### config.mk
export PLATFORM = asap7
export DESIGN_NAME = uart_tx_arbiter_flat
export DESIGN_NICKNAME = d
export VERILOG_FILES = /design/src/rtl/uart_tx_arbiter_pkg.sv /design/src/rtl/uart_tx_arbiter_if.sv /design/src/rtl/uart_tx_arbiter_rr_pick.sv /design/src/rtl/uart_tx_arbiter.sv /design/src/flat_wrapper.sv
export SDC_FILE = /design/constraint.sdc
export NUM_CORES = 1
export LEC_CHECK = 0
export ABC_CLOCK_PERIOD_IN_PS = 360
export BUFFER_PORTS_ARGS = -buffer_cell BUFx2_ASAP7_75t_R
export CAP_MARGIN = 15
export CORE_MARGIN = 1
export CORE_UTILIZATION = 40
export CORNER = BC
export DETAILED_ROUTE_END_ITERATION = 12
export GPL_TIMING_DRIVEN = 0
export PLACE_DENSITY = 0.7
export SLEW_MARGIN = 20
export SYNTH_ARGS = -nofsm -noshare
export SYNTH_HDL_FRONTEND = slang
export SYNTH_SLANG_ARGS = --single-unit
### constraint.sdc
# times in ps, capacitances in fF
create_clock -name i_clk -period 360 [get_ports i_clk]
set_input_delay 18 -clock i_clk [delete_from_list [all_inputs] [get_ports i_clk]]
set_output_delay 18 -clock i_clk [all_outputs]
set_load 3 [all_outputs]
### src/rtl/uart_tx_arbiter_pkg.sv
// Shared types for the UART TX arbiter: frame format enums, arbiter state and pointer sizing.
package uart_tx_arbiter_pkg;

  typedef enum logic [2:0] {
    uart_5 = 3'd0,
    uart_6 = 3'd1,
    uart_7 = 3'd2,
    uart_8 = 3'd3,
    uart_9 = 3'd4
  } uart_size;

  typedef enum logic [1:0] {
    uart_9600   = 2'd0,
    uart_19200  = 2'd1,
    uart_57600  = 2'd2,
    uart_115200 = 2'd3
  } uart_freq;

  typedef enum logic [1:0] {
    ARB_IDLE  = 2'd0,
    ARB_ISSUE = 2'd1,
    ARB_WAIT  = 2'd2
  } uart_arb_state_t;

  localparam int ARB_DATA_W = 9;
  localparam int ARB_SIZE_W = 3;

  // Pointer width; a single requester still gets a 1-bit pointer.
  function automatic int arb_idx_w(input int n);
    return (n > 1) ? $clog2(n) : 1;
  endfunction

endpackage

### src/rtl/uart_tx_arbiter_if.sv
// Requester and uart_tx side signals of the arbiter; master = arbiter, slave = environment.
interface uart_tx_arbiter_if
  import uart_tx_arbiter_pkg::*;
#(
  parameter int N = 4
);
  localparam int IDX_W = arb_idx_w(N);
  localparam int FW    = $bits(uart_freq);

  // valid/ready: a requester holds valid and its frame fields stable until the
  // single-cycle o_req_ready pulse on its lane; that pulse is the acceptance.
  logic [N-1:0]            i_req_valid;
  logic [N*ARB_DATA_W-1:0] i_req_data;
  logic [N*ARB_SIZE_W-1:0] i_req_size;
  logic [N*FW-1:0]         i_req_freq;
  logic [N-1:0]            i_req_lock;
  logic [N-1:0]            o_req_ready;
  logic [N-1:0]            o_grant;
  logic                    o_busy;
  logic                    o_tx_we;
  logic [ARB_DATA_W-1:0]   o_tx_data;
  uart_size                o_tx_size;
  uart_freq                o_tx_freq;
  logic                    i_tx_done;
  uart_arb_state_t         o_dbg_state;
  logic [IDX_W-1:0]        o_dbg_ptr;

  modport master (
    input  i_req_valid, i_req_data, i_req_size, i_req_freq, i_req_lock, i_tx_done,
    output o_req_ready, o_grant, o_busy, o_tx_we, o_tx_data, o_tx_size, o_tx_freq,
    output o_dbg_state, o_dbg_ptr
  );

  modport slave (
    output i_req_valid, i_req_data, i_req_size, i_req_freq, i_req_lock, i_tx_done,
    input  o_req_ready, o_grant, o_busy, o_tx_we, o_tx_data, o_tx_size, o_tx_freq,
    input  o_dbg_state, o_dbg_ptr
  );

endinterface

### src/rtl/uart_tx_arbiter_rr_pick.sv
// Combinational round-robin search: first set bit of valid_i starting at ptr_i, wrapping mod N.
module rr_pick
  import uart_tx_arbiter_pkg::*;
#(
  parameter int N = 4
) (
  input  logic [N-1:0]               valid_i,
  input  logic [arb_idx_w(N)-1:0]    ptr_i,
  output logic [arb_idx_w(N)-1:0]    idx_o,
  output logic                       found_o
);
  localparam int IDX_W = arb_idx_w(N);

  logic [IDX_W-1:0] k;

  // Scan from the farthest offset down so the nearest valid lane is written last.
  always_comb begin
    idx_o = '0;
    k     = '0;
    for (int i = N - 1; i >= 0; i--) begin
      k = IDX_W'((int'(ptr_i) + i) % N);
      if (valid_i[k]) idx_o = k;
    end
  end

  assign found_o = |valid_i;

endmodule

### src/rtl/uart_tx_arbiter.sv
// Round-robin arbiter sharing one uart_tx between N requesters.
// Optional macro UART_TX_ARB_LOCK_EN: a locked owner is re-granted on done for back-to-back frames.
module uart_tx_arbiter
  import uart_tx_arbiter_pkg::*;
#(
  parameter int N = 4
) (
  input logic               i_clk,
  input logic               i_rst,
  uart_tx_arbiter_if.master bus
);
  localparam int IDX_W = arb_idx_w(N);
  localparam int FW    = $bits(uart_freq);

  uart_arb_state_t       state_q;
  logic [IDX_W-1:0]      ptr_q;
  logic [IDX_W-1:0]      winner_q;
  logic [N-1:0]          grant_q;
  logic [N-1:0]          ready_q;
  logic                  busy_q;
  logic                  we_q;
  logic [ARB_DATA_W-1:0] data_q;
  uart_size              size_q;
  uart_freq              freq_q;

  logic [IDX_W-1:0]      pick_idx;
  logic                  pick_found;
  logic [IDX_W-1:0]      lat_idx;
  logic [IDX_W-1:0]      ptr_d;
  logic [ARB_DATA_W-1:0] data_d;
  uart_size              size_d;
  uart_freq              freq_d;
  logic                  relock;

  rr_pick #(.N(N)) u_pick (
    .valid_i (bus.i_req_valid),
    .ptr_i   (ptr_q),
    .idx_o   (pick_idx),
    .found_o (pick_found)
  );

`ifdef UART_TX_ARB_LOCK_EN
  assign relock = bus.i_req_lock[winner_q] & bus.i_req_valid[winner_q];
`else
  logic unused_lock;
  assign unused_lock = ^bus.i_req_lock;
  assign relock      = 1'b0;
`endif

  // A re-grant latches the current owner's next frame; otherwise the search result.
  assign lat_idx = (state_q == ARB_WAIT) ? winner_q : pick_idx;
  assign data_d  = bus.i_req_data[int'(lat_idx)*ARB_DATA_W +: ARB_DATA_W];
  assign size_d  = uart_size'(bus.i_req_size[int'(lat_idx)*ARB_SIZE_W +: ARB_SIZE_W]);
  assign freq_d  = uart_freq'(bus.i_req_freq[int'(lat_idx)*FW +: FW]);
  assign ptr_d   = (winner_q == IDX_W'(N - 1)) ? '0 : winner_q + 1'b1;

  always_ff @(posedge i_clk) begin
    if (i_rst) begin
      state_q  <= ARB_IDLE;
      ptr_q    <= '0;
      winner_q <= '0;
      grant_q  <= '0;
      ready_q  <= '0;
      busy_q   <= 1'b0;
      we_q     <= 1'b0;
      data_q   <= '0;
      size_q   <= uart_8;
      freq_q   <= uart_freq'(0);
    end else begin
      we_q    <= 1'b0;
      ready_q <= '0;
      unique case (state_q)
        ARB_IDLE: begin
          if (pick_found) begin
            winner_q <= pick_idx;
            data_q   <= data_d;
            size_q   <= size_d;
            freq_q   <= freq_d;
            grant_q  <= N'(1) << pick_idx;
            busy_q   <= 1'b1;
            state_q  <= ARB_ISSUE;
          end
        end
        ARB_ISSUE: begin
          we_q    <= 1'b1;
          ready_q <= grant_q;
          state_q <= ARB_WAIT;
        end
        ARB_WAIT: begin
          // we_q is high only in the first WAIT cycle, where a leftover done is ignored.
          if (!we_q && bus.i_tx_done) begin
            if (relock) begin
              data_q  <= data_d;
              size_q  <= size_d;
              freq_q  <= freq_d;
              state_q <= ARB_ISSUE;
            end else begin
              ptr_q   <= ptr_d;
              grant_q <= '0;
              busy_q  <= 1'b0;
              state_q <= ARB_IDLE;
            end
          end
        end
        default: state_q <= ARB_IDLE;
      endcase
    end
  end

  assign bus.o_req_ready = ready_q;
  assign bus.o_grant     = grant_q;
  assign bus.o_busy      = busy_q;
  assign bus.o_tx_we     = we_q;
  assign bus.o_tx_data   = data_q;
  assign bus.o_tx_size   = size_q;
  assign bus.o_tx_freq   = freq_q;
  assign bus.o_dbg_state = state_q;
  assign bus.o_dbg_ptr   = ptr_q;

endmodule

### src/flat_wrapper.sv
// flat-port wrapper written by rule: the top's interface ports become plain ports
module uart_tx_arbiter_flat import uart_tx_arbiter_pkg::*;
#(
  parameter int N = 4
)
  (i_clk, i_rst, bus_i_req_valid, bus_i_req_data, bus_i_req_size, bus_i_req_freq, bus_i_req_lock, bus_i_tx_done, bus_o_req_ready, bus_o_grant, bus_o_busy, bus_o_tx_we, bus_o_tx_data, bus_o_tx_size, bus_o_tx_freq, bus_o_dbg_state, bus_o_dbg_ptr);
  uart_tx_arbiter_if #(.N(N)) bus_i ();
  input logic i_clk;
  input logic i_rst;
  input wire logic [$bits(bus_i.i_req_valid)-1:0] bus_i_req_valid;
  input wire logic [$bits(bus_i.i_req_data)-1:0] bus_i_req_data;
  input wire logic [$bits(bus_i.i_req_size)-1:0] bus_i_req_size;
  input wire logic [$bits(bus_i.i_req_freq)-1:0] bus_i_req_freq;
  input wire logic [$bits(bus_i.i_req_lock)-1:0] bus_i_req_lock;
  input wire logic [$bits(bus_i.i_tx_done)-1:0] bus_i_tx_done;
  output wire logic [$bits(bus_i.o_req_ready)-1:0] bus_o_req_ready;
  output wire logic [$bits(bus_i.o_grant)-1:0] bus_o_grant;
  output wire logic [$bits(bus_i.o_busy)-1:0] bus_o_busy;
  output wire logic [$bits(bus_i.o_tx_we)-1:0] bus_o_tx_we;
  output wire logic [$bits(bus_i.o_tx_data)-1:0] bus_o_tx_data;
  output wire logic [$bits(bus_i.o_tx_size)-1:0] bus_o_tx_size;
  output wire logic [$bits(bus_i.o_tx_freq)-1:0] bus_o_tx_freq;
  output wire logic [$bits(bus_i.o_dbg_state)-1:0] bus_o_dbg_state;
  output wire logic [$bits(bus_i.o_dbg_ptr)-1:0] bus_o_dbg_ptr;
  assign bus_i.i_req_valid = bus_i_req_valid;
  assign bus_i.i_req_data = bus_i_req_data;
  assign bus_i.i_req_size = bus_i_req_size;
  assign bus_i.i_req_freq = bus_i_req_freq;
  assign bus_i.i_req_lock = bus_i_req_lock;
  assign bus_i.i_tx_done = bus_i_tx_done;
  assign bus_o_req_ready = bus_i.o_req_ready;
  assign bus_o_grant = bus_i.o_grant;
  assign bus_o_busy = bus_i.o_busy;
  assign bus_o_tx_we = bus_i.o_tx_we;
  assign bus_o_tx_data = bus_i.o_tx_data;
  assign bus_o_tx_size = bus_i.o_tx_size;
  assign bus_o_tx_freq = bus_i.o_tx_freq;
  assign bus_o_dbg_state = bus_i.o_dbg_state;
  assign bus_o_dbg_ptr = bus_i.o_dbg_ptr;
  uart_tx_arbiter #(.N(N)) u_core (.i_clk(i_clk), .i_rst(i_rst), .bus(bus_i));
endmodule
==> results.py, run 1 <==
metrics = {
    "outcome": {
        "outcome": "completed",
    },
    "power_and_ir_drop": {
        "power_switching_mw": 0.131,
        "intPower_mw": 0.281,
        "p_seq_share_pct": 37.5,
        "p_per_area_nw_per_um2": 11500,
        "clkPwrFrac_pct": 22.4,
        "p_leak_nw": 22.5,
        "ir_drop_mv": 2.50,
        "swShare_pct": 31.8,
        "p_comb_share_pct": 40.1,
    },
    "clock_network": {
        "cts-root-buf": "BUFx2",
        "clk_pin_slew_ps": 21,
        "clock_latency_ps": 37,
        "cts_sinks": 30,
        "cts.path.max_buffers": 2,
        "cts_made_buffers": 5,
        "h-tree-depth": 2,
        "tritoncts": "built",
        "cts_resized": 0,
    },
    "floorplanning": {
        "start_util_pct": 42.0,
        "placementRows": 29,
        "core_sq_um": 63.4,
        "ios": 95,
        "die_x_um": 10.2,
        "die_h_um": 10.2,
        "die-area_sq_um": 103,
    },
    "worst_hold_path": {
        "hold_class": "in2reg",
    },
    "critical_path": {
        "worstSetupEndpointType": "flop",
        "reg2reg_setup_slack_ps": 110,
        "cp.required_ps": 389,
        "startpoint_type": "flop",
        "path_class": "reg2reg",
        "critPathMaxFanout": 10,
        "worstReg2RegEnd": "u_core.bus.o_tx_size[2]",
        "arrival_ps": 279,
        "crit_path_start": "u_core.bus.o_dbg_ptr[1]",
        "reg2reg_depth": 9,
        "reg2reg_from": "u_core.bus.o_dbg_ptr[1]",
        "endpoint": "u_core.bus.o_tx_size[2]",
    },
    "timing": {
        "finalWorstSetupSlack_ps": 110,
        "rsz0062_at_grt": "false",
        "maxSlewViolCount": 0,
        "setup_viol": 0,
        "period_share_pct": 69.4,
        "clock.fmax_mhz": 4000,
        "fin_crit_ps": 250,
        "skew_ps": 2.91,
        "finalHoldViolations": 0,
        "slew-limit-headroom_pct": 84.4,
        "worst_pin_slew_ps": 49.9,
        "setup_tns_ps": 0,
    },
    "logic_synthesis": {
        "ys_types": 25,
        "synth_seq_cells": 30,
        "netlist_instances": 235,
        "ys_seq_area_share_pct": 32.8,
        "synth_top_area_cell": "DFFHQNx1",
        "yosys-top-cells-area": "DFFHQNx1, AND2x2, OR3x1, AO21x1, OA211x2",
        "ys_async_sr_fraction_pct": 0,
        "syn_avg_cell_area_sq_um": 0.113,
        "synth_flop_cell": "DFFHQNx1",
        "yosys-top-cells-count": "INVx1, AND2x2, DFFHQNx1, OR3x1, AO21x1",
        "syn_area_sq_um": 26.7,
        "yosysWarnings": 1,
        "yosysMostFrequentCell": "INVx1",
        "yosysTopAreaCellShare_pct": 32.8,
        "syn_nets": 302,
    },
    "job": {
        "cap_violations": 0,
    },
    "final_layout": {
        "n_antenna_cell": 0,
        "fillerInstances": 379,
        "final_area_sq_um": 35.7,
        "area_growth_pct": 33.9,
        "fin_nets": 399,
        "layout-drive-gt1-share_pct": 55.6,
    },
    "placed_design": {
        "dp_slack_ps": 111,
        "post-dp-hpwl_um": 493,
        "postPlaceCellArea_sq_um": 34.8,
        "io_buffers": 89,
        "gp_congestion": 0.523,
    },
    "grt": {
        "grtUsageTotal_pct": 7.62,
        "grt_max_degree": 11,
        "grt_pass1_vias": 2184,
        "grt_pass1_wl_um": 966,
        "overflow": 0,
    },
    "routing": {
        "via_per_inst": 5.90,
        "m4_length_um": 62,
        "ant_nets": 0,
        "wl_um": 621,
        "wl_per_cell_um": 1.59,
        "vias": 2305,
        "m3_length_um": 268,
        "drtIter0Drc": 52,
        "m2_length_um": 238,
        "dr.pass1.iters": 3,
        "drcViolationCount": 0,
    },
}
power groups by stage:
stage               Clock, mW  Combinational, mW  Sequential [mW]
floorplan                   0              0.124            0.159
global placement            0              0.165            0.159
detailed placement          0              0.165            0.159
CTS                    0.0929              0.166            0.154
global route           0.0966              0.172            0.155
finish                 0.0922              0.165            0.154
metal layers:
layer / GRT usage (%) / vias to the layer above / share of wire, %
M7: 0 / - / 0
M5: 4.83 / 0 / 8.4
M6: 0 / 0 / 0
M3: 13.6 / 128 / 43
M4: 3.42 / 60 / 10
M1: - / 959 / -
M2: 15.9 / 1158 / 38
layout by cell type, fill, tap and decap left out, types with 4 or more instances in the layout:
cell type / count
BUFx2: 106
INVx1: 37
AND2x2: 36
DFFHQNx1: 30
OR3x1: 22
AO21x1: 20
OA21x2: 17
NAND2x1: 15
OA211x2: 15
AOI21x1: 8
NOR2x1: 6
AND3x1: 4
flip-flops by register name, indices dropped and copies added, names as in the netlist:
signal / cells
u_core.bus.o_tx_data: 9
u_core.bus.o_grant: 4
u_core.bus.o_req_ready: 4
u_core.bus.o_tx_size: 3
u_core.bus.o_dbg_ptr: 2
u_core.bus.o_dbg_state: 2
u_core.bus.o_tx_freq: 2
u_core.winner_q: 2
u_core.bus.o_busy: 1
u_core.bus.o_tx_we: 1
how the worst min path moves through the flow:
stage                                     start                         to  depth (start not counted)
after CTS                         bus_i_tx_done  u_core.bus.o_dbg_state[1]                          4
after floorplan                           i_rst      u_core.bus.o_grant[0]                          2
final                             bus_i_tx_done  u_core.bus.o_dbg_state[1]                          4
after detailed placement  u_core.bus.o_grant[1]  u_core.bus.o_req_ready[1]                          1
after global placement    u_core.bus.o_grant[3]  u_core.bus.o_req_ready[3]                          1
after global routing              bus_i_tx_done  u_core.bus.o_dbg_state[1]                          4
per-stage QoR:
stage / instances / total power, mW / hold slack (ps) / utilization (%)
after floorplan: 235 / 0.283 / 35.7 / -
after global placement: 382 / 0.324 / 39.4 / 54.9
after detailed placement: 382 / 0.325 / 39.6 / 54.9
after CTS: 391 / 0.413 / 8.09 / 56.3
after global routing: 391 / 0.424 / 8.30 / 56.3
final: 391 / 0.412 / 9.49 / 56.3
worst max-delay path, stage by stage, from the launching register on:
cell      delay (ps)
DFFHQNx1          51
AND2x2            23
AO21x1            15
AO221x1           23
BUFx6f            17
OAI21x1           25
BUFx2             33
AND2x2            21
AO21x1            11
OA211x2           18
area by class of cell:
type                    count  area, sq um  area share [%]
multi-input cells         153         14.8            41.6
flip-flops and latches     30         8.75            24.5
repair buffers             90         6.56            18.4
inverters                  38         1.69            4.74
well taps                  58         1.69            4.74
plain buffers              14         1.37            3.84
clock buffers               8        0.787            2.21
cell families after synthesis:
group / Yosys count / synth area share (%)
simple gates: 88 / 29.6
compound gates: 64 / 25.4
buf+inv: 52 / 11.5
flops: 30 / 32.8
xor+xnor: 1 / 0.602
what timing repair did:
action / 4_1_cts / 5_1_grt
hold buffers: 1 / 0
hold endpoints to repair: 4 / 0
setup buffers: 0 / 0
Power figures use the tool's default switching activity.
==> run 2: changes to the inputs <==
ABC_CLOCK_PERIOD_IN_PS = 255   (was 360)
clock period = 255 ps   (was 360 ps; I/O delays follow)
==> results.py, run 2 (synthesis results as in run 1) <==
metrics = {
    "routing": {
        "ant_nets": 0,
        "vias": 2297,
        "via_per_inst": 5.87,
        "wl_per_cell_um": 1.59,
        "drcViolationCount": 0,
        "drtIter0Drc": 63,
        "dr.pass1.iters": 2,
        "wl_um": 620,
    },
    "placed_design": {
        "gp_congestion": 0.523,
        "io_buffers": 89,
        "placed_cells": 382,
        "post-dp-hpwl_um": 493,
        "dp_slack_ps": 6.20,
        "postPlaceCellArea_sq_um": 34.8,
    },
    "floorplanning": {
        "start_util_pct": 42.0,
        "core_sq_um": 63.4,
        "die-area_sq_um": 103,
        "ios": 95,
        "die_h_um": 10.2,
        "die_x_um": 10.2,
        "placementRows": 29,
    },
    "final_layout": {
        "layout_commonest_cell": "BUFx2",
        "stdcell_count": 391,
        "final_util_pct": 56.3,
        "mostFrequentLayoutCells": "BUFx2, INVx1, AND2x2",
        "n_antenna_cell": 0,
        "layout-drive-gt1-share_pct": 55.6,
        "largest_reg_flops": 9,
        "area_growth_pct": 34.0,
        "fin_nets": 399,
        "final_area_sq_um": 35.7,
    },
    "power_and_ir_drop": {
        "p_per_area_nw_per_um2": 16300,
        "total_power_mw": 0.581,
        "ir_drop_mv": 3.53,
        "p_leak_nw": 22.5,
    },
    "timing": {
        "rsz0062_at_grt": "false",
        "maxSlewViolCount": 0,
        "clock.fmax_mhz": 4070,
        "hold_ws_ps": 4.47,
        "fin_crit_ps": 246,
        "skew_ps": 3.11,
        "finalWorstSetupSlack_ps": 9.32,
        "slew-limit-headroom_pct": 84.4,
        "worst_pin_slew_ps": 49.9,
        "finalHoldViolations": 0,
        "setup_tns_ps": 0,
        "period_share_pct": 96.3,
        "setup_viol": 0,
    },
    "worst_hold_path": {
        "whs_path_depth": 4,
        "hold_class": "in2reg",
    },
    "grt": {
        "top_usage_layer": "M2",
        "overflow": 0,
        "grt_pass1_vias": 2184,
        "grt_pass1_wl_um": 966,
        "use_m4_pct": 3.42,
        "m2_usage_pct": 15.9,
        "grtUsageTotal_pct": 7.62,
        "grt_max_degree": 11,
        "m3_usage_pct": 13.6,
    },
    "clock_network": {
        "h-tree-depth": 2,
        "cts_made_buffers": 5,
        "clock_latency_ps": 37,
        "cts_sinks": 30,
        "cts.path.max_buffers": 2,
        "clk_pin_slew_ps": 22,
        "tritoncts": "built",
        "cts-root-buf": "BUFx2",
    },
    "critical_path": {
        "reg2reg_setup_slack_ps": 9,
        "path_class": "reg2reg",
        "critPathMaxFanout": 10,
        "startpoint_type": "flop",
        "arrival_ps": 275,
        "cp.required_ps": 284,
        "reg2reg_from": "u_core.bus.o_dbg_ptr[1]",
        "reg2reg_depth": 9,
        "worstReg2RegEnd": "u_core.bus.o_tx_freq[0]",
        "worstSetupEndpointType": "flop",
        "crit_path_start": "u_core.bus.o_dbg_ptr[1]",
        "endpoint": "u_core.bus.o_tx_freq[0]",
    },
    "outcome": {
        "outcome": "completed",
    },
    "job": {
        "cap_violations": 0,
    },
}
-- run 2: changes by cell type in the layout (fill, tap and decap cells not counted) --
cell	previous run	this run
BUFx2	106	105
BUFx3	1	2
-- run 2: how the worst min path moves through the flow --
| stage | startpoint | endpoint | slack, ps |
|---|---|---|---|
| 2_1_floorplan | i_rst | u_core.bus.o_grant[0] | 30 |
| 3_3_place_gp | i_rst | u_core.bus.o_grant[2] | 34 |
| 3_5_place_dp | i_rst | u_core.bus.o_grant[0] | 35 |
| 4_1_cts | bus_i_tx_done | u_core.bus.o_dbg_state[1] | 3 |
| 5_1_grt | bus_i_tx_done | u_core.bus.o_dbg_state[1] | 3 |
| 6_report | bus_i_tx_done | u_core.bus.o_dbg_state[1] | 4 |
-- run 2: what timing repair did --
| item | in CTS | in global routing |
|---|---|---|
| hold endpoints to repair | 6 | 0 |
| endpoints found under the setup margin | 0 | 4 |
| hold buffers | 1 | 0 |
| gates resized for setup | 0 | 1 |
| setup buffers | 0 | 0 |
-- run 2: power breakdown --
part	internal, mW	total, mW	switching (mW)
Combinational	0.121	0.234	0.112
Clock	0.0670	0.130	0.0627
Sequential	0.208	0.218	0.00929
Total	0.397	0.581	0.184
-- run 2: metal layers --
layer  part of all wire (%)  wire [um]
M7                        0          0
M6                        0          0
M5                      8.4         52
M4                       10         64
M3                       43        268
M2                       38        235
-- run 2: layout make-up --
type / instances / area [sq um]
Fill cell: 378 / 27.7
Multi-Input combinational cell: 153 / 14.8
Sequential cell: 30 / 8.75
Timing Repair Buffer: 90 / 6.56
Inverter: 38 / 1.69
Tap cell: 58 / 1.69
Buffer: 14 / 1.39
Clock buffer: 8 / 0.787
-- run 2: worst max-delay path, cell delays in order, from the launching register on --
cell and delay (ps):
DFFHQNx1 51, AND2x2 22, AO21x1 15, AO221x1 23
BUFx6f 16, OAI21x1 25, BUFx2 31, AND2x2 19
OR3x1 11, OA211x2 19
